This run uses the ASAP7 PDK with modified .lib files. The gates' delay, capacitance and power values were changed, so the results differ from those of the original ASAP7. The other PDK files (.lef, .gds, wire RC) are unchanged.

--- src/rtl/jalu_serial.sv ---
// jalu_serial -- bit-serial WIDTH-bit ALU built around one add/compare/logic
// bit-slice. One operand bit is processed per clock, LSB first, so an
// operation takes WIDTH cycles from an accepted start to the done pulse.
//
// Optional build macro: JALU_SERIAL_ABORT_EN adds the 'abort' input, which
// cancels a running operation without a done pulse.
//
// Ports:
//   clk       : clock, all state changes on the rising edge
//   reset     : asynchronous active-high reset
//   start     : operation request, sampled only while idle
//   op        : 000 ADD, 001 SHR, 010 SHL, 011 NOT, 100 AND, 101 OR,
//               110 XOR, 111 CMP
//   a, b      : operands, latched on an accepted start
//   carry_in  : carry / shift-in bit, latched on an accepted start
//   abort     : (JALU_SERIAL_ABORT_EN only) cancel the running operation
//   busy      : high while an operation is in progress
//   done      : one-cycle pulse when result and flags are updated
//   result    : registered result, held until the next done
//   carry_out : registered carry / shift-out flag
//   a_larger  : registered unsigned A>B flag (CMP only)
//   equal     : registered A==B flag (CMP only)
//   zero      : registered result==0 flag

module jalu_serial #(
  parameter int unsigned WIDTH = 8
) (
  input  logic             clk,
  input  logic             reset,
  input  logic             start,
  input  logic [2:0]       op,
  input  logic [WIDTH-1:0] a,
  input  logic [WIDTH-1:0] b,
  input  logic             carry_in,
`ifdef JALU_SERIAL_ABORT_EN
  input  logic             abort,
`endif
  output logic             busy,
  output logic             done,
  output logic [WIDTH-1:0] result,
  output logic             carry_out,
  output logic             a_larger,
  output logic             equal,
  output logic             zero
);

  localparam int unsigned CW = $clog2(WIDTH);

  localparam logic [0:0] S_IDLE = 1'b0;
  localparam logic [0:0] S_RUN  = 1'b1;

  localparam logic [2:0] OP_ADD = 3'b000;
  localparam logic [2:0] OP_SHR = 3'b001;
  localparam logic [2:0] OP_SHL = 3'b010;
  localparam logic [2:0] OP_NOT = 3'b011;
  localparam logic [2:0] OP_AND = 3'b100;
  localparam logic [2:0] OP_OR  = 3'b101;
  localparam logic [2:0] OP_XOR = 3'b110;
  localparam logic [2:0] OP_CMP = 3'b111;

  logic abort_w;
`ifdef JALU_SERIAL_ABORT_EN
  assign abort_w = abort;
`else
  assign abort_w = 1'b0;
`endif

  // Control and operand state
  logic [0:0]       state_q, state_d;
  logic [CW-1:0]    cnt_q,   cnt_d;
  logic [WIDTH-1:0] a_q,     a_d;
  logic [WIDTH-1:0] b_q,     b_d;
  logic [2:0]       op_q,    op_d;
  logic [WIDTH-1:0] acc_q,   acc_d;   // partial result, filled from the MSB end

  // Slice chain state
  logic             c_q,     c_d;     // carry / shift-in
  logic             eq_q,    eq_d;
  logic             al_q,    al_d;
  logic             sh_q,    sh_d;    // a[0] kept for the SHR shift-out flag

  // Output registers
  logic             done_q,   done_d;
  logic [WIDTH-1:0] result_q, result_d;
  logic             cout_q,   cout_d;
  logic             alf_q,    alf_d;
  logic             eqf_q,    eqf_d;
  logic             zero_q,   zero_d;

  // Bit-slice signals
  logic             ai, bi, a_nx;
  logic             last;
  logic             r_bit;
  logic             c_nx, eq_nx, al_nx;
  logic [WIDTH-1:0] res_full;
  logic             cout_fin;

  assign ai   = a_q[0];
  assign bi   = b_q[0];
  assign a_nx = a_q[1];
  assign last = (cnt_q == CW'(WIDTH - 1));

  always_comb begin
    r_bit = 1'b0;
    c_nx  = c_q;
    eq_nx = eq_q;
    al_nx = al_q;
    case (op_q)
      OP_ADD: begin
        r_bit = ai ^ bi ^ c_q;
        c_nx  = (ai & bi) | (c_q & (ai ^ bi));
      end
      // SHR needs the next-higher operand bit; the latched carry_in fills
      // the MSB, so c_q is left untouched for the whole run.
      OP_SHR: r_bit = last ? c_q : a_nx;
      // SHL delays operand bits by one slot through the carry; the bit left
      // in the carry after the MSB is the shift-out.
      OP_SHL: begin
        r_bit = c_q;
        c_nx  = ai;
      end
      OP_NOT: r_bit = ~ai;
      OP_AND: r_bit = ai & bi;
      OP_OR:  r_bit = ai | bi;
      OP_XOR: r_bit = ai ^ bi;
      OP_CMP: begin
        r_bit = ai ^ bi;
        // Higher differing bits override lower ones, LSB-first scan.
        if (ai != bi) al_nx = ai;
        eq_nx = eq_q & ~(ai ^ bi);
      end
      default: r_bit = 1'b0;
    endcase
  end

  assign res_full = {r_bit, acc_q[WIDTH-1:1]};

  always_comb begin
    case (op_q)
      OP_ADD, OP_SHL: cout_fin = c_nx;
      OP_SHR:         cout_fin = sh_q;
      default:        cout_fin = 1'b0;
    endcase
  end

  always_comb begin
    state_d  = state_q;
    cnt_d    = cnt_q;
    a_d      = a_q;
    b_d      = b_q;
    op_d     = op_q;
    acc_d    = acc_q;
    c_d      = c_q;
    eq_d     = eq_q;
    al_d     = al_q;
    sh_d     = sh_q;
    done_d   = 1'b0;
    result_d = result_q;
    cout_d   = cout_q;
    alf_d    = alf_q;
    eqf_d    = eqf_q;
    zero_d   = zero_q;

    case (state_q)
      S_IDLE: begin
        if (start) begin
          a_d     = a;
          b_d     = b;
          op_d    = op;
          c_d     = carry_in;
          eq_d    = 1'b1;
          al_d    = 1'b0;
          sh_d    = 1'b0;
          cnt_d   = '0;
          acc_d   = '0;
          state_d = S_RUN;
        end
      end
      S_RUN: begin
        if (abort_w) begin
          state_d = S_IDLE;
        end else begin
          a_d   = {1'b0, a_q[WIDTH-1:1]};
          b_d   = {1'b0, b_q[WIDTH-1:1]};
          acc_d = res_full;
          c_d   = c_nx;
          eq_d  = eq_nx;
          al_d  = al_nx;
          cnt_d = cnt_q + CW'(1);
          if (cnt_q == '0) sh_d = ai;
          if (last) begin
            result_d = res_full;
            cout_d   = cout_fin;
            alf_d    = (op_q == OP_CMP) ? al_nx : 1'b0;
            eqf_d    = (op_q == OP_CMP) ? eq_nx : 1'b0;
            zero_d   = (res_full == '0);
            done_d   = 1'b1;
            state_d  = S_IDLE;
          end
        end
      end
      default: state_d = S_IDLE;
    endcase
  end

  always_ff @(posedge clk or posedge reset) begin
    if (reset) begin
      state_q  <= S_IDLE;
      cnt_q    <= '0;
      a_q      <= '0;
      b_q      <= '0;
      op_q     <= '0;
      acc_q    <= '0;
      c_q      <= 1'b0;
      eq_q     <= 1'b0;
      al_q     <= 1'b0;
      sh_q     <= 1'b0;
      done_q   <= 1'b0;
      result_q <= '0;
      cout_q   <= 1'b0;
      alf_q    <= 1'b0;
      eqf_q    <= 1'b0;
      zero_q   <= 1'b0;
    end else begin
      state_q  <= state_d;
      cnt_q    <= cnt_d;
      a_q      <= a_d;
      b_q      <= b_d;
      op_q     <= op_d;
      acc_q    <= acc_d;
      c_q      <= c_d;
      eq_q     <= eq_d;
      al_q     <= al_d;
      sh_q     <= sh_d;
      done_q   <= done_d;
      result_q <= result_d;
      cout_q   <= cout_d;
      alf_q    <= alf_d;
      eqf_q    <= eqf_d;
      zero_q   <= zero_d;
    end
  end

  assign busy      = (state_q == S_RUN);
  assign done      = done_q;
  assign result    = result_q;
  assign carry_out = cout_q;
  assign a_larger  = alf_q;
  assign equal     = eqf_q;
  assign zero      = zero_q;

endmodule

--- config.mk ---
export PLATFORM = asap7
export DESIGN_NAME = jalu_serial
export DESIGN_NICKNAME = d
export VERILOG_FILES = /design/src/rtl/jalu_serial.sv
export SDC_FILE = /design/constraint.sdc
export NUM_CORES = 1
export LEC_CHECK = 0
export BUFFER_PORTS_ARGS = -buffer_cell BUFx2_ASAP7_75t_R
export CAP_MARGIN = 20
export CORE_ASPECT_RATIO = 1.5
export CORE_MARGIN = 1
export CORE_UTILIZATION = 63
export CORNER = TC
export CTS_BUF_LIST = BUFx4_ASAP7_75t_R
export DETAILED_ROUTE_END_ITERATION = 16
export PLACE_DENSITY = 0.85
export SKIP_CTS_REPAIR_TIMING = 1
export SYNTH_ARGS = -nofsm -noshare
export SYNTH_HDL_FRONTEND = slang
export SYNTH_SLANG_ARGS = --single-unit
export TC_NLDM_LIB_FILES = /design/modified/asap7sc7p5t_AO_RVT_TT_nldm_211120.lib /design/modified/asap7sc7p5t_INVBUF_RVT_TT_nldm_220122.lib /design/modified/asap7sc7p5t_OA_RVT_TT_nldm_211120.lib /design/modified/asap7sc7p5t_SIMPLE_RVT_TT_nldm_211120.lib /design/modified/asap7sc7p5t_SEQ_RVT_TT_nldm_220123.lib
export TNS_END_PERCENT = 20
--- constraint.sdc ---
# times in ps, capacitances in fF
create_clock -name clk -period 541 [get_ports clk]
set_clock_uncertainty 10 [all_clocks]
set_input_delay 54.1 -clock clk [delete_from_list [all_inputs] [get_ports clk]]
set_output_delay 54.1 -clock clk [all_outputs]
set_load 1 [all_outputs]
--- asap7_excerpts/config.mk ---
# From asap7/config.mk (excerpt)
# The design's config.mk overrides what is set with ?=.
export DONT_USE_CELLS          = *x1p*_ASAP7* *xp*_ASAP7*
export DONT_USE_CELLS          += SDF* ICG*
export MIN_ROUTING_LAYER       ?= M2
export MIN_CLK_ROUTING_LAYER   ?= M4
export MAX_ROUTING_LAYER       ?= M7
--- asap7_excerpts/tech.lef ---
# From asap7/lef/asap7_tech_1x_201209.lef (excerpt)
LAYER M2
  TYPE ROUTING ;
  DIRECTION HORIZONTAL ;
  WIDTH 0.018 ;
  PITCH 0.045 0.036 ;
END M2
LAYER M3
  TYPE ROUTING ;
  DIRECTION VERTICAL ;
  PITCH 0.036 ;
  WIDTH 0.018 ;
END M3
LAYER M4
  TYPE ROUTING ;
  DIRECTION HORIZONTAL ;
  PITCH 0.048 ;
  WIDTH 0.024 ;
END M4
LAYER M5
  TYPE ROUTING ;
  DIRECTION VERTICAL ;
  PITCH 0.048 ;
  WIDTH 0.024 ;
END M5
LAYER M6
  TYPE ROUTING ;
  DIRECTION HORIZONTAL ;
  PITCH 0.064 ;
  WIDTH 0.032 ;
END M6
LAYER M7
  TYPE ROUTING ;
  DIRECTION VERTICAL ;
  PITCH 0.064 ;
  WIDTH 0.032 ;
  TYPE ROUTING ;
  DIRECTION VERTICAL ;
END M7
# From asap7/lef/asap7sc7p5t_28_R_1x_220121a.lef (excerpt)
SITE asap7sc7p5t
  CLASS CORE ;
  SIZE 0.054 BY 0.270 ;
END asap7sc7p5t
--- asap7_excerpts/setRC.tcl ---
# From asap7/setRC.tcl (excerpt)
# kohm/um and fF/um, for estimates until the routed wires are extracted.
set_layer_rc -layer M2 -resistance 4.62311E-02 -capacitance 1.84542E-01
set_layer_rc -layer M3 -resistance 3.63251E-02 -capacitance 1.53955E-01
set_layer_rc -layer M4 -resistance 2.03083E-02 -capacitance 1.89434E-01
set_layer_rc -layer M5 -resistance 1.93005E-02 -capacitance 1.71593E-01
set_layer_rc -layer M6 -resistance 1.18619E-02 -capacitance 1.76146E-01
set_layer_rc -layer M7 -resistance 1.25311E-02 -capacitance 1.47030E-01
set_wire_rc -signal -resistance 3.23151E-02 -capacitance 1.73323E-01
set_wire_rc -clock -resistance 5.13971E-02 -capacitance 1.44549E-01
--- asap7_excerpts/modified/cells.lib ---
/* modified .lib: these are not the original PDK's values */
/* Excerpt of the modified library that the flow read. Cells: for some kinds of gate, the type with
   the most total area after synthesis of the first run. It also covers part of the worst setup path
   after layout of the first run. Some of that path's arcs have their delay table, with only the
   index points near the path's slews and loads. Further tables are examples, with their first few
   index points only. All files have the units and conditions of the first. Everything else is left
   out. */
/* /design/modified/asap7sc7p5t_AO_RVT_TT_nldm_211120.lib (modified) */
library (asap7sc7p5t_AO_RVT_TT_nldm_211120) {
  delay_model : table_lookup;
  capacitive_load_unit (1,ff);
  leakage_power_unit : "1pW";
  time_unit : "1ps";
  voltage_unit : "1V";
  nom_voltage : 0.7;
  lu_table_template (delay_template_7x7_x1) {
    variable_1 : input_net_transition;
    variable_2 : total_output_net_capacitance;
  }
  cell (AOI21x1_ASAP7_75t_R) {
    area : 0.11664;
    leakage_power () {
      value : 143.464;
    }
    pin (Y) {
      direction : output;
      function : "(!A1 * !B) + (!A2 * !B)";
      timing () {
        related_pin : "A1";
        timing_sense : negative_unate;
        timing_type : combinational;
        cell_rise (delay_template_7x7_x1) {
          index_1 ("5, 10");
          index_2 ("0.36, 0.72, 1.44");
          values ( \
            "5.92127, 7.02863, 9.15638", \
            "6.8251, 7.92194, 10.0624" \
          );
        }
      }
    }
    pin (A1) {
      direction : input;
      capacitance : 0.990143;
    }
    pin (A2) {
      direction : input;
      capacitance : 0.857327;
    }
    pin (B) {
      direction : input;
      capacitance : 1.00959;
    }
  }
}
/* /design/modified/asap7sc7p5t_INVBUF_RVT_TT_nldm_220122.lib (modified) */
library (asap7sc7p5t_INVBUF_RVT_TT_nldm_211120) {
  lu_table_template (delay_template_7x7_x1) {
    variable_1 : input_net_transition;
    variable_2 : total_output_net_capacitance;
  }
  cell (BUFx2_ASAP7_75t_R) {
    area : 0.0729;
    leakage_power () {
      value : 105.048;
    }
    pin (Y) {
      direction : output;
      function : "A";
      timing () {
        related_pin : "A";
        timing_sense : positive_unate;
        timing_type : combinational;
        cell_rise (delay_template_7x7_x1) {
          index_1 ("40, 80, 160, 320");
          index_2 ("1.44, 2.88");
          values ( \
            "27.6291, 31.04", \
            "34.9755, 38.488", \
            "44.65, 48.4698", \
            "56.8816, 61.3067" \
          );
        }
      }
    }
    pin (A) {
      direction : input;
      capacitance : 0.539622;
    }
  }
  cell (BUFx3_ASAP7_75t_R) {
    area : 0.08748;
    pin (Y) {
      direction : output;
      function : "A";
      timing () {
        related_pin : "A";
        timing_sense : positive_unate;
        timing_type : combinational;
        cell_fall (delay_template_7x7_x1) {
          index_1 ("10, 20, 40");
          index_2 ("23.04, 46.08, 92.16");
          values ( \
            "43.6936, 68.7655, 118.733", \
            "47.1618, 72.2073, 122.171", \
            "53.6814, 78.6843, 128.637" \
          );
        }
      }
    }
    pin (A) {
      direction : input;
      capacitance : 0.635886;
    }
  }
  cell (INVx1_ASAP7_75t_R) {
    area : 0.04374;
    leakage_power () {
      value : 69.0644;
    }
    pin (Y) {
      direction : output;
      function : "!A";
      timing () {
        related_pin : "A";
        timing_sense : negative_unate;
        timing_type : combinational;
        cell_rise (delay_template_7x7_x1) {
          index_1 ("40, 80, 160");
          index_2 ("11.52, 23.04");
          values ( \
            "37.5078, 64.6788", \
            "46.7719, 73.818", \
            "63.66, 92.4042" \
          );
        }
      }
    }
    pin (A) {
      direction : input;
      capacitance : 0.619928;
    }
  }
}
/* /design/modified/asap7sc7p5t_OA_RVT_TT_nldm_211120.lib (modified) */
library (asap7sc7p5t_OA_RVT_TT_nldm_211120) {
  lu_table_template (delay_template_7x7_x1) {
    variable_1 : input_net_transition;
    variable_2 : total_output_net_capacitance;
  }
  power_lut_template (power_template_7x7_x1) {
    variable_1 : input_transition_time;
    variable_2 : total_output_net_capacitance;
  }
  cell (OA211x2_ASAP7_75t_R) {
    area : 0.11664;
    leakage_power () {
      value : 145.77;
    }
    pin (Y) {
      direction : output;
      function : "(A1 * B * C) + (A2 * B * C)";
      timing () {
        related_pin : "A1";
        timing_sense : positive_unate;
        timing_type : combinational;
        cell_rise (delay_template_7x7_x1) {
          index_1 ("5, 10");
          index_2 ("1.44, 2.88, 5.76");
          values ( \
            "14.848, 17.211, 21.1563", \
            "15.6433, 18.0093, 21.9498" \
          );
        }
      }
      internal_power () {
        related_pin : "C";
        when : "(!A1 * A2 * B)";
        rise_power (power_template_7x7_x1) {
          index_1 ("5, 10");
          index_2 ("1.44, 2.88");
          values ( \
            "0.167855, 0.173368", \
            "0.166097, 0.171735" \
          );
        }
      }
    }
    pin (A1) {
      direction : input;
      capacitance : 0.473449;
    }
    pin (A2) {
      direction : input;
      capacitance : 0.501401;
    }
    pin (B) {
      direction : input;
      capacitance : 0.381998;
    }
    pin (C) {
      direction : input;
      capacitance : 0.39232;
    }
  }
}
/* /design/modified/asap7sc7p5t_SIMPLE_RVT_TT_nldm_211120.lib (modified) */
library (asap7sc7p5t_SIMPLE_RVT_TT_nldm_211120) {
  lu_table_template (delay_template_7x7_x1) {
    variable_1 : input_net_transition;
    variable_2 : total_output_net_capacitance;
  }
  power_lut_template (power_template_7x7_x1) {
    variable_1 : input_transition_time;
    variable_2 : total_output_net_capacitance;
  }
  cell (AND3x1_ASAP7_75t_R) {
    area : 0.08748;
    leakage_power () {
      value : 118.897;
    }
    pin (Y) {
      direction : output;
      function : "(A * B * C)";
      timing () {
        related_pin : "A";
        timing_sense : positive_unate;
        timing_type : combinational;
        cell_rise (delay_template_7x7_x1) {
          index_1 ("5, 10, 20");
          index_2 ("0.72, 1.44, 2.88");
          values ( \
            "17.0845, 20.0348, 25.0803", \
            "18.0952, 21.0824, 26.0699", \
            "20.3308, 23.2321, 28.2688" \
          );
        }
      }
    }
    pin (A) {
      direction : input;
      capacitance : 0.383341;
    }
    pin (B) {
      direction : input;
      capacitance : 0.35946;
    }
    pin (C) {
      direction : input;
      capacitance : 0.358988;
    }
  }
  cell (MAJx2_ASAP7_75t_R) {
    area : 0.13122;
    leakage_power () {
      value : 180.91;
    }
    pin (Y) {
      direction : output;
      function : "(A * B) + (A * C) + (B * C)";
      timing () {
        related_pin : "A";
        timing_sense : positive_unate;
        timing_type : combinational;
        cell_rise (delay_template_7x7_x1) {
          index_1 ("5, 10, 20");
          index_2 ("1.44, 2.88");
          values ( \
            "12.8658, 15.1488", \
            "13.7416, 16.0201", \
            "15.6621, 17.9316" \
          );
        }
      }
    }
    pin (A) {
      direction : input;
      capacitance : 0.579689;
    }
    pin (B) {
      direction : input;
      capacitance : 1.09388;
    }
    pin (C) {
      direction : input;
      capacitance : 0.93024;
    }
  }
  cell (NAND2x1_ASAP7_75t_R) {
    area : 0.08748;
    leakage_power () {
      value : 93.9726;
    }
    pin (Y) {
      direction : output;
      function : "(!A) + (!B)";
      timing () {
        related_pin : "A";
        timing_sense : negative_unate;
        timing_type : combinational;
        cell_rise (delay_template_7x7_x1) {
          index_1 ("5, 10, 20");
          index_2 ("0.72, 1.44");
          values ( \
            "8.92431, 11.4735", \
            "10.3995, 13.0324", \
            "13.5456, 16.1289" \
          );
        }
      }
      internal_power () {
        related_pin : "B";
        rise_power (power_template_7x7_x1) {
          index_1 ("5, 10, 20");
          index_2 ("0.72, 1.44");
          values ( \
            "0.151238, 0.157254", \
            "0.145288, 0.150002", \
            "0.139402, 0.142989" \
          );
        }
      }
    }
    pin (A) {
      direction : input;
      capacitance : 0.673324;
    }
    pin (B) {
      direction : input;
      capacitance : 0.673425;
    }
  }
  cell (NOR3x1_ASAP7_75t_R) {
    area : 0.16038;
    leakage_power () {
      value : 116.171;
    }
    pin (Y) {
      direction : output;
      function : "(!A * !B * !C)";
      timing () {
        related_pin : "A";
        timing_sense : negative_unate;
        timing_type : combinational;
        cell_rise (delay_template_7x7_x1) {
          index_1 ("5, 10");
          index_2 ("0.72, 1.44, 2.88");
          values ( \
            "6.96415, 9.23484, 13.6456", \
            "7.98768, 10.3213, 14.6993" \
          );
        }
      }
    }
    pin (A) {
      direction : input;
      capacitance : 0.868454;
    }
    pin (B) {
      direction : input;
      capacitance : 0.843619;
    }
    pin (C) {
      direction : input;
      capacitance : 0.815232;
    }
  }
  cell (OR3x1_ASAP7_75t_R) {
    area : 0.08748;
    leakage_power () {
      value : 92.8593;
    }
    pin (Y) {
      direction : output;
      function : "(A) + (B) + (C)";
      timing () {
        related_pin : "A";
        timing_sense : positive_unate;
        timing_type : combinational;
        cell_rise (delay_template_7x7_x1) {
          index_1 ("5, 10, 20");
          index_2 ("0.72, 1.44");
          values ( \
            "9.57938, 11.7828", \
            "10.7859, 12.9851", \
            "12.8559, 15.0605" \
          );
        }
      }
    }
    pin (A) {
      direction : input;
      capacitance : 0.585594;
    }
    pin (B) {
      direction : input;
      capacitance : 0.547531;
    }
    pin (C) {
      direction : input;
      capacitance : 0.547815;
    }
  }
  cell (TIEHIx1_ASAP7_75t_R) {
    area : 0.04374;
    leakage_power () {
      value : 0.754076;
    }
    pin (H) {
      direction : output;
      function : "1";
    }
  }
  cell (XNOR2x2_ASAP7_75t_R) {
    area : 0.16038;
    leakage_power () {
      value : 186.864;
    }
    pin (Y) {
      direction : output;
      function : "(A * B) + (!A * !B)";
      timing () {
        related_pin : "A";
        timing_sense : positive_unate;
        timing_type : combinational;
        when : "B";
        cell_rise (delay_template_7x7_x1) {
          index_1 ("5, 10, 20");
          index_2 ("1.44, 2.88");
          values ( \
            "18.5456, 21.6754", \
            "19.5234, 22.6529", \
            "21.4274, 24.5464" \
          );
        }
      }
    }
    pin (A) {
      direction : input;
      capacitance : 0.87539;
    }
    pin (B) {
      direction : input;
      capacitance : 0.846313;
    }
  }
}
/* /design/modified/asap7sc7p5t_SEQ_RVT_TT_nldm_220123.lib (modified) */
library (asap7sc7p5t_SEQ_RVT_TT_nldm_220123) {
  lu_table_template (delay_template_7x7) {
    variable_1 : input_net_transition;
    variable_2 : total_output_net_capacitance;
  }
  power_lut_template (passive_power_template_7x1) {
    variable_1 : input_transition_time;
  }
  cell (DFFASRHQNx1_ASAP7_75t_R) {
    area : 0.37908;
    leakage_power () {
      value : 386.664;
    }
    pin (QN) {
      direction : output;
      function : "IQN";
      timing () {
        related_pin : "CLK";
        timing_sense : non_unate;
        timing_type : rising_edge;
        cell_fall (delay_template_7x7) {
          index_1 ("10, 20, 40");
          index_2 ("0.72, 1.44, 2.88");
          values ( \
            "52.407, 58.0622, 66.877", \
            "55.6636, 61.3204, 70.137", \
            "61.1519, 66.8154, 75.6347" \
          );
        }
      }
    }
    pin (CLK) {
      direction : input;
      capacitance : 0.305513;
      internal_power () {
        when : "(!D * !RESETN * !SETN * !QN)";
        rise_power (passive_power_template_7x1) {
          index_1 ("5, 10");
          values ( \
            "0.250993, 0.248262" \
          );
        }
      }
    }
    pin (D) {
      direction : input;
      capacitance : 0.370708;
    }
    pin (RESETN) {
      direction : input;
      capacitance : 0.488261;
    }
    pin (SETN) {
      direction : input;
      capacitance : 0.712437;
    }
    ff (IQN,IQNN) {
      clear : "!SETN";
      clocked_on : "CLK";
      next_state : "!D";
      preset : "!RESETN";
    }
  }
}
Results with the modified .lib:
# == Cells and area after synthesis of the first run, for the excerpt's cell types ==
# synth_cell_usage
cell_type,count,total_area_um2
DFFASRHQNx1,47,17.817
NAND2x1,30,2.624
OA211x2,19,2.216
AOI21x1,16,1.866
INVx1,27,1.181
OR3x1,13,1.137
BUFx2,14,1.021
AND3x1,7,0.612
NOR3x1,2,0.321
MAJx2,2,0.262
XNOR2x2,1,0.160
TIEHIx1,1,0.044
types not in the excerpt (18),58,6.444
total,237,35.706

# == Worst setup path after layout of the first run, arc by arc ==
# With extracted wires. A load is pins plus wire; the timer also models wire resistance, so a delay can differ from the table's value at that load.
# layout_launch
path_type,register to output
launch_clk_at_ps,52.9
# layout_arcs
cell_type,pins,edge_in_out,wire_delay_in_ps,input_transition_ps,output_load_fF,cell_delay_ps,t_out_ps
DFFASRHQNx1,CLK to QN,rise to fall,0.0,19.5,0.72,55.5,108.4
BUFx3,A to Y,fall to fall,0.1,20.1,26.79,49.0,157.4
INVx1,A to Y,fall to rise,3.7,71.1,22.79,68.7,229.8
BUFx2,A to Y,rise to rise,5.9,131.9,1.16,40.5,276.2
# layout_capture
arrival_ps,276.3
t_required_ps,476.9
slack_ps,200.6

Results with the modified .lib:
==> reports/qor.yml, run 1 <==
finish:
  fin_cells: 379
  antenna-diode-count: 0
  drive_gt1_share_pct: 28.75
  fill_cells: 293
  final_nets: 336
  area_growth_pct: 16.70
timing:
  finalSetupTns_ps: 0
  maxSlewViolCount: 0
  timing.hold.ws_ps: 6.185
  fin_crit_sh_pct: 62.91
  period_minus_slack_ps: 340.4
  hold_viol: 0
  setup_viol: 0
  max_slew_margin_pct: 47.26
  rsz0062_at_grt: "no"
  clock.fmax_mhz: 2938
  tightest_slew_ps: 168.8
grt:
  gr-total-overflow: 0
  grt_pass1_wl_um: 947
  grt.m3_usage_pct: 16.93
  grtUsageTotal_pct: 7.780
  grt_util_m2_pct: 15.91
  grt.busiest_layer: "M3"
  grt_pass1_vias: 2239
  grt_max_degree: 48
  m4_usage_pct: 2.879
worst_setup_path:
  r2r_end: "c_q$_DFFE_PP0P_"
  critPathMaxStageDelay_ps: 69
  cp_data_arrival_time_ps: 276
  worstPathRequired_ps: 477
  reg2reg_from: "busy$_DFF_PP0_"
  end_kind: "output port"
  rr_worst_depth: 4
  worstSetupStartpoint: "busy$_DFF_PP0_"
  worstPathMaxFanout: 36
  path_cells: "BUFx3, INVx1, BUFx2"
  crit_path_start_kind: "register"
  critical_path_class: "reg -> out"
  crit_end: "busy"
  worst_path_max_delay_cell: "INVx1"
  r2r_slack_ps: 286
floorplanning:
  die_w_um: 8.146
  rows: 33
  initial_core_util_pct: 65.67
  core_um2: 54.37
  ios: 37
  dieArea_um2: 91.39
  chipHeight_um: 11.22
drt:
  ant_nets: 0
  drc: 0
  drt_iter0_drc: 74
  firstDrtPassIters: 2
  wl_um: 560
  via_per_inst: 6.259
  vias: 2372
  routedWlPerCell_um: 1.478
synth:
  synthFlopType: "DFFASRHQNx1"
  synth_top_cell_area_share_pct: 49.90
  synth_area_leaders: "DFFASRHQNx1, NAND2x1, OA211x2"
  ys_async_sr_fraction_pct: 100.0
  ys_types: 30
  netlist_instances: 237
  yosysTopAreaCell: "DFFASRHQNx1"
  syn-cell-area_um2: 35.71
  synth-seq-cells: 47
  yosysWarnings: 1
  synth.avg_cell_area_um2: 0.1507
  synth_seq_area_share_pct: 49.90
power_and_ir_drop:
  vdd_drop_max_uv: 2337
  total_leakage_power_nw: 28.15
  power_density_nw_per_um2: 10500
clock_tree:
  clk_pin_slew_worst_paths_ps: 20
  insertion_delay_ps: 54
  cts.sinks: 47
  cts-root-buf: "BUFx4"
  htreeDepth: 2
  cts_tree: "built"
  clk_path_buf_depth: 2
  cts_buffers: 5
run:
  cap_violations: 0
place:
  routabilityCongestion: 0.5171
  dp.cells: 368
  dp_hpwl_um: 394.2
  numPortBuffers: 36
min_path:
  worstHoldPathType: "in -> reg"
run_status:
  status: "completed"
[through the flow]
stage / util (%) / power (mW) / instance area (µm²) / setup WS, ps
6_report: 76.64 / 0.4375 / 41.67 / 200.6
4_1_cts: 76.24 / 0.4380 / 41.45 / 204.1
3_3_place_gp: 75.01 / 0.3926 / 40.78 / 264.2
2_1_floorplan: - / 0.3748 / 37.72 / 338.5
3_5_place_dp: 75.01 / 0.3967 / 40.78 / 264.7
5_1_grt: 76.64 / 0.4554 / 41.67 / 191.8
[layout make-up]
type                       count  area [µm²]  share of cell area [%]
clock buffer                   5      0.5103                   1.225
clock inverter                 3      0.1604                  0.3849
inverter                      28       1.239                   2.974
multi-input combinational    143       15.03                   36.07
sequential                    47       17.82                   42.76
tap                           66       1.925                   4.619
tie                           47       2.056                   4.934
timing repair buffer          40       2.931                   7.033
[Yosys cell counts, types with 2 or more instances]
cell type	n
OA21x2	15
MAJx2	2
DFFASRHQNx1	47
NOR3x1	2
AND4x1	4
BUFx2	14
NAND2x1	30
INVx1	27
BUFx6f	3
AND3x1	7
OAI21x1	13
AOI21x1	16
OR4x1	5
AND5x1	2
OR3x1	13
AO21x1	4
OA211x2	19
AO32x1	2
[metal layers]
layer  share of wire [%]  vias up  routed length, µm
M3                    54      124                303
M7                     0        -                  0
M1                     -      911                  -
M2                    34     1318                192
M5                   2.5        0                 14
M4                   8.8       19                 49
M6                     0        0                  0
[report_power, final]
part	internal (mW)	switching, mW	total [mW]
clock	0.0185	0.0245	0.0430
sequential	0.157	0.0472	0.205
combinational	0.0978	0.0921	0.190
total	0.274	0.164	0.438
[worst max-delay path: cells and delay by family (launching register included)]
kind	cells	cell delay [ps]
buffers and inverters	3	158
flip-flops	1	55
[layout by cell type (no fill, tap or decap), types with 3 or more instances in the layout]
| master | instances |
|---|---|
| AND3x1 | 7 |
| AND4x1 | 4 |
| AO21x1 | 4 |
| AOI21x1 | 16 |
| BUFx2 | 39 |
| BUFx4 | 5 |
| DFFASRHQNx1 | 47 |
| INVx1 | 28 |
| INVx2 | 3 |
| NAND2x1 | 30 |
| OA211x2 | 19 |
| OA21x2 | 15 |
| OAI21x1 | 13 |
| OR3x1 | 13 |
| OR4x1 | 5 |
| TIEHIx1 | 47 |
[sequential cells by signal, indices dropped and copies added, names as in the netlist]
signal     cells
result         8
op_q           3
equal          1
zero           1
carry_out      1
acc_q          7
busy           1
eq_q           1
a_q            8
al_q           1
cnt_q          3
done           1
a_larger       1
b_q            8
sh_q           1
c_q            1
[how the worst min path moves through the flow]
| stage | cells after the start | slack, ps | start | end |
|---|---|---|---|---|
| 2_1_floorplan | 1 | 38 | a_larger$_DFFE_PP0P_ | a_larger$_DFFE_PP0P_ |
| 3_3_place_gp | 1 | 39 | a_larger$_DFFE_PP0P_ | a_larger$_DFFE_PP0P_ |
| 3_5_place_dp | 1 | 40 | equal$_DFFE_PP0P_ | equal$_DFFE_PP0P_ |
| 4_1_cts | 2 | -0.2 | op[1] | op_q[1]$_DFFE_PP0P_ |
| 5_1_grt | 2 | 4 | b[7] | b_q[7]$_DFFE_PP0P_ |
| 6_report | 2 | 6 | b[7] | b_q[7]$_DFFE_PP0P_ |
[kinds of logic after synthesis]
logic type               share of synthesized area [%]
AND/OR/NAND/NOR                                  17.19
buffers and inverters                            7.881
other                                           0.1225
flip-flops                                       49.90
AO/OA/AOI/OAI                                    22.70
adder cells (fa/ha/maj)                          1.307
XOR/XNOR                                        0.8983
(Power assumes the default switching activity.)
==> run 2, diff against run 1 <==
--- a/config.mk
+++ b/config.mk
@@ -9,11 +9,11 @@
 export CAP_MARGIN = 20
 export CORE_ASPECT_RATIO = 1.5
 export CORE_MARGIN = 1
-export CORE_UTILIZATION = 63
+export CORE_UTILIZATION = 54
 export CORNER = TC
 export CTS_BUF_LIST = BUFx4_ASAP7_75t_R
 export DETAILED_ROUTE_END_ITERATION = 16
-export PLACE_DENSITY = 0.85
+export PLACE_DENSITY = 0.78
 export SKIP_CTS_REPAIR_TIMING = 1
 export SYNTH_ARGS = -nofsm -noshare
 export SYNTH_HDL_FRONTEND = slang
==> constraint.sdc (replaced) <==
# times in ps, capacitances in fF
create_clock -name clk -period 280 [get_ports clk]
set_clock_uncertainty 10 [all_clocks]
set_input_delay 28 -clock clk [delete_from_list [all_inputs] [get_ports clk]]
set_output_delay 28 -clock clk [all_outputs]
set_load 1 [all_outputs]
Results with the modified .lib:
==> run 2 against run 1 <==
Net effect: the flow now finishes with violations (hold timing); count of clock-buffer cells in the layout unchanged; register-to-register slack worse by 220 ps; worst setup slack worse by 160 ps; utilization down 7.9 points; highest routed layer unchanged; critical endpoint unchanged; first-iteration DRC count up 65%; sequential share of layout area down 2.3 points; sequential power up 92%; flip-flop and latch count unchanged; critical path depth unchanged.
==> reports/qor.yml, run 2 (synthesis results as in run 1) <==
run_status:
  status: "complete, but fails checks"
  violations: "hold timing"
grt:
  grtUsageTotal_pct: 7.141  # -0.64 points
  grt_max_degree: 48  # unchanged
  grt.busiest_layer: "M3"
  grt_pass1_wl_um: 970  # +2.4%
  grt.m3_usage_pct: 15.72  # -1.2 points
  grt_util_m2_pct: 14.54  # -1.4 points
  grt_pass1_vias: 2225  # -0.63%
  gr-total-overflow: 0  # unchanged
  m4_usage_pct: 2.120  # -0.76 points
clock_tree:
  htreeDepth: 2  # unchanged
  clk_pin_slew_worst_paths_ps: 23  # +4 ps
  cts-root-buf: "BUFx4"
  clk_path_buf_depth: 2  # unchanged
  cts_buffers: 5  # unchanged
  cts_tree: "built"
  insertion_delay_ps: 55  # about the same
  cts.sinks: 47  # unchanged
floorplanning:
  ios: 37  # unchanged
  rows: 36  # +9.1%
  initial_core_util_pct: 55.76  # -9.9 points
  chipHeight_um: 11.96  # +6.6%
  die_w_um: 8.639  # +6.1%
  dieArea_um2: 103.3  # +13%
  core_um2: 64.04  # +18%
drt:
  wl_um: 599  # +7.0%
  ant_nets: 0  # unchanged
  dr_wl_m3_um: 320  # +5.6%
  drc: 0  # unchanged
  vias: 2507  # +5.7%
  m4_length_um: 51  # +4.1%
  m2_length_um: 201  # +4.7%
  routedWlPerCell_um: 1.450  # -1.8%
  drt_iter0_drc: 122  # +65%
  via_per_inst: 6.070  # -3.0%
  firstDrtPassIters: 4  # +2
worst_setup_path:
  cp_data_arrival_time_ps: 206  # -70 ps
  end_kind: "output port"
  crit_path_start_kind: "register"
  path_cells: "INVx1, BUFx3, BUFx2"
  worstPathMaxFanout: 9  # -75%
  critical_path_class: "reg -> out"
  worstPathRequired_ps: 242  # -235 ps
  critPathMaxStageDelay_ps: 71  # +2 ps
  worst_path_max_delay_cell: "DFFASRHQNx1"
finish:
  final_common_cell: "BUFx2"
  drive_gt1_share_pct: 34.90  # +6.1 points
  antenna-diode-count: 0  # unchanged
  utilization_pct: 68.72  # -7.9 points
  area_growth_pct: 23.24
  design_area_um2: 44.00  # +5.6%
  final_nets: 364  # +8.3%
  fin_cells: 413  # +9.0%
  final_cell_mix: "BUFx2, DFFASRHQNx1, TIEHIx1, NAND2x1, INVx1"
  fill_cells: 333  # +14%
timing:
  max_slew_margin_pct: 47.00  # -0.26 points
  maxSlewViolCount: 0  # unchanged
  period_minus_slack_ps: 243.9
  clock.fmax_mhz: 4100
  fin_crit_sh_pct: 87.11
  rsz0062_at_grt: "no"
  finalSetupTns_ps: 0  # unchanged
  tightest_slew_ps: 169.6  # +0.8343 ps
  hold_viol: 18  # +18
  timing.hold.ws_ps: -5.302  # -11.49 ps
  setup_viol: 0  # unchanged
  setup_slack_ps: 36.09  # -164.6 ps
power_and_ir_drop:
  finalPower_mw: 0.8648  # +98%
  power_density_nw_per_um2: 19650  # +87%
  vdd_drop_max_uv: 4578  # +96%
  total_leakage_power_nw: 30.00  # +6.6%
run:
  cap_violations: 0  # unchanged
place:
  dpl_cell_area_um2: 41.31  # +1.3%
  routabilityCongestion: 0.5362  # +3.7%
  numPortBuffers: 36  # unchanged
  dp.cells: 378  # +2.7%
  dp_slack_ps: 66.32  # -198.3 ps
  dp_hpwl_um: 423.2  # +7.4%
min_path:
  worstHoldPathType: "in -> async"
[run 2: cell count changes in the layout (fill, tap and decap cells not counted)]
cell	change
BUFx3	+4
INVx2	-2
BUFx2	+24
INVx3	+3
INVx1	-1
[run 2: path summary, 6_finish.rpt]
path                                      start                    to  slack, ps  depth (start not counted)
max in group asynchronous                 reset      eq_q$_DFFE_PP0P_        227                          2
setup reg to reg             a_q[0]$_DFFE_PP0P_  acc_q[7]$_DFFE_PP0P_         62                          6
hold reg to reg            a_larger$_DFFE_PP0P_  a_larger$_DFFE_PP0P_         39                          1
hold / removal                            reset    a_q[5]$_DFFE_PP0P_         -5                          2
setup / recovery                 busy$_DFF_PP0_                  busy         36                          3
min in group clk                           a[4]    a_q[4]$_DFFE_PP0P_          3                          5
[run 2: where the power goes]
part           internal, mW  switching (mW)  leakage [nW]
logic                 0.200           0.182          18.4
clock network        0.0372          0.0514         0.770
registers             0.304          0.0904          10.8
[run 2: critical path: cells and delay by family (launching register included)]
family | cells | cell delay [ps]
buffers and inverters | 3 | 78
DFF | 1 | 71
[run 2: cell type report]
cell class | count | area (µm²) | area share (%)
well taps | 72 | 2.100 | 4.771
multi-input cells | 143 | 15.03 | 34.16
tie cells | 47 | 2.056 | 4.672
inverters | 28 | 1.239 | 2.816
repair buffers | 68 | 5.030 | 11.43
flip-flops and latches | 47 | 17.82 | 40.49
clock inverters | 3 | 0.2187 | 0.4970
clock buffers | 5 | 0.5103 | 1.160
[run 2: per-layer routing]
layer / vias up / part of all wire (%)
M1: 967 / -
M2: 1373 / 34
M3: 145 / 53
M4: 22 / 8.5
M5: 0 / 4.2
M6: 0 / 0
M7: - / 0
==> run 3, diff against run 2 <==
--- a/config.mk
+++ b/config.mk
@@ -5,15 +5,15 @@
 export SDC_FILE = /design/constraint.sdc
 export NUM_CORES = 1
 export LEC_CHECK = 0
-export BUFFER_PORTS_ARGS = -buffer_cell BUFx2_ASAP7_75t_R
 export CAP_MARGIN = 20
 export CORE_ASPECT_RATIO = 1.5
 export CORE_MARGIN = 1
-export CORE_UTILIZATION = 54
+export CORE_UTILIZATION = 57
 export CORNER = TC
-export CTS_BUF_LIST = BUFx4_ASAP7_75t_R
+export CTS_BUF_LIST = BUFx4_ASAP7_75t_R BUFx8_ASAP7_75t_R BUFx16f_ASAP7_75t_R
 export DETAILED_ROUTE_END_ITERATION = 16
-export PLACE_DENSITY = 0.78
+export DONT_BUFFER_PORTS = 1
+export PLACE_DENSITY = 0.76
 export SKIP_CTS_REPAIR_TIMING = 1
 export SYNTH_ARGS = -nofsm -noshare
 export SYNTH_HDL_FRONTEND = slang
Results with the modified .lib:
==> run 3 against run 2 <==
Net effect: the flow still finishes with violations (hold timing); count of clock-buffer cells in the layout is 2 higher; combinational power down 5%; fmax shrank 5.2%; first-iteration DRC count shrank 75%; register-to-register slack hardly changed; worst setup slack got worse by 13 ps; utilization rose by 2.0 points; worst hold slack improved by 1.6 ps; sequential share of layout area rose by 0.98 points; non-clock buffer count down 16; via count fell by 3.7%; global-route usage grew 0.075 points; critical endpoint unchanged; largest cell class unchanged; largest power group unchanged.
==> reports/qor.yml, run 3 (synthesis results as in run 1) <==
run:
  cap_violations: 0  # unchanged
floorplanning:
  die_w_um: 8.462  # -2.0%
  initial_core_util_pct: 58.80  # +3.0 points
  ios: 37  # unchanged
  chipHeight_um: 11.69  # -2.2%
  core_um2: 60.73  # -5.2%
  dieArea_um2: 98.95  # -4.2%
  rows: 35  # -2.8%
power_and_ir_drop:
  power_density_nw_per_um2: 20210  # +2.8%
  swShare_pct: 36.86  # -0.59 points
  pwr-share-comb_pct: 41.8  # -2.3 points
  clkPwrFrac_pct: 12.6  # +2.3 points
  seqPwrFrac_pct: 45.6  # about the same
  power_switching_mw: 0.3201  # -1.1%
  total_leakage_power_nw: 29.44  # -1.9%
  vdd_drop_max_uv: 4208  # -8.1%
  p_int_mw: 0.5484  # +1.4%
clock_tree:
  cts-root-buf: "BUFx4"
  insertion_delay_ps: 55  # about the same
  clk_path_buf_depth: 2  # unchanged
  cts.sinks: 47  # unchanged
  htreeDepth: 2  # unchanged
  cts_buffers: 5  # unchanged
  clk_pin_slew_worst_paths_ps: 22  # about the same
  cts_tree: "built"
drt:
  drc: 0  # unchanged
  routedWlPerCell_um: 1.509  # +4.0%
  drt_iter0_drc: 31  # -75%
  firstDrtPassIters: 3  # -1
  wl_um: 596  # -0.50%
  ant_nets: 0  # unchanged
  via_per_inst: 6.114  # +0.72%
  vias: 2415  # -3.7%
timing:
  setup_viol: 0  # unchanged
  maxSlewViolCount: 0  # unchanged
  fin_crit_sh_pct: 91.93  # +4.8 points
  finalSetupTns_ps: 0  # unchanged
  clock.fmax_mhz: 3885  # -5.2%
  setup_slack_ps: 22.61  # -13.48 ps
  tightest_slew_ps: 171.2  # +1.646 ps
  hold_viol: 18  # unchanged
  rsz0062_at_grt: "no"
  timing.hold.ws_ps: -3.706  # +1.596 ps
  max_slew_margin_pct: 46.48  # -0.51 points
  period_minus_slack_ps: 257.4  # +13.48 ps
finish:
  antenna-diode-count: 0  # unchanged
  final_cell_mix: "BUFx2, DFFASRHQNx1, TIEHIx1, NAND2x1, INVx1"
  final_nets: 348  # -4.4%
  final_common_cell: "BUFx2"
  area_growth_pct: 20.34
  fill_cells: 318  # -4.5%
  drive_gt1_share_pct: 31.69  # -3.2 points
grt:
  grt_max_degree: 48  # unchanged
  grt_pass1_vias: 2089  # -6.1%
  gr-total-overflow: 0  # unchanged
  grt_pass1_wl_um: 926  # -4.5%
  grtUsageTotal_pct: 7.216  # +0.075 points
place:
  dp_hpwl_um: 396.2  # -6.4%
  routabilityCongestion: 0.5162  # -3.7%
  dp_slack_ps: 65.63  # -0.6889 ps
  numPortBuffers: 0  # -100%
run_status:
  violations: "hold timing"
  status: "complete, but fails checks"
worst_setup_path:
  cp_data_arrival_time_ps: 219  # +13 ps
  end_kind: "output port"
  critical_path_class: "reg -> out"
  worstPathRequired_ps: 242  # about the same
  worstPathMaxFanout: 20  # +11
  crit_path_start_kind: "register"
min_path:
  worstHoldPathType: "in -> async"
[run 3: power by group through the flow]
stage / Combinational, mW / Sequential (mW) / Clock, mW
after floorplan: 0.359 / 0.365 / 0
after global placement: 0.332 / 0.399 / 0
final: 0.363 / 0.396 / 0.110
after global routing: 0.388 / 0.403 / 0.116
after detailed placement: 0.337 / 0.401 / 0
after CTS: 0.338 / 0.396 / 0.111
[run 3: worst max-delay path, stage by stage, from the launching register on]
cell	delay (ps)
DFFASRHQNx1	70
INVx1	47
BUFx3	44
[run 3: per-stage QoR]
stage	util [%]	area (µm²)	hold slack, ps	cells	power, mW
floorplan	-	37.72	19.65	283	0.7242
global placement	63.31	38.45	19.72	338	0.7314
CTS	64.87	39.40	-42.18	346	0.8443
finish	70.76	42.97	-3.706	395	0.8685
detailed placement	63.31	38.45	19.82	338	0.7380
global route	70.76	42.97	0.8539	395	0.9071
[run 3: final timing paths]
| kind | startpoint | end | slack (ps) | cells after the start |
|---|---|---|---|---|
| min reg2reg | a_larger$_DFFE_PP0P_ | a_larger$_DFFE_PP0P_ | 39 | 1 |
| max | busy$_DFF_PP0_ | busy | 23 | 2 |
| min | reset | a_q[5]$_DFFE_PP0P_ | -4 | 2 |
| max reg2reg | a_q[0]$_DFFE_PP0P_ | acc_q[7]$_DFFE_PP0P_ | 62 | 6 |
| min in group clk | a[0] | a_q[0]$_DFFE_PP0P_ | 1 | 5 |
| max in group asynchronous | reset | zero$_DFFE_PP0P_ | 225 | 2 |
[run 3: layer usage]
layer  global-route usage (%)  up-vias  routed length (µm)
M1                          -      935                   -
M2                      14.94     1352                 211
M3                      15.32      110                 327
M4                      2.684       18                  44
M5                      2.417        0                  13
M6                          0        0                   0
M7                          0        -                   0
[run 3: final cells by class]
class	count	area, µm²	share of cell area, %
Clock buffer	7	0.8602	2.002
Clock inverter	1	0.08748	0.2036
Inverter	28	1.239	2.884
Multi-Input combinational cell	143	15.03	34.98
Sequential cell	47	17.82	41.47
Tap cell	70	2.041	4.751
Tie cell	47	2.056	4.785
Timing Repair Buffer	52	3.835	8.924
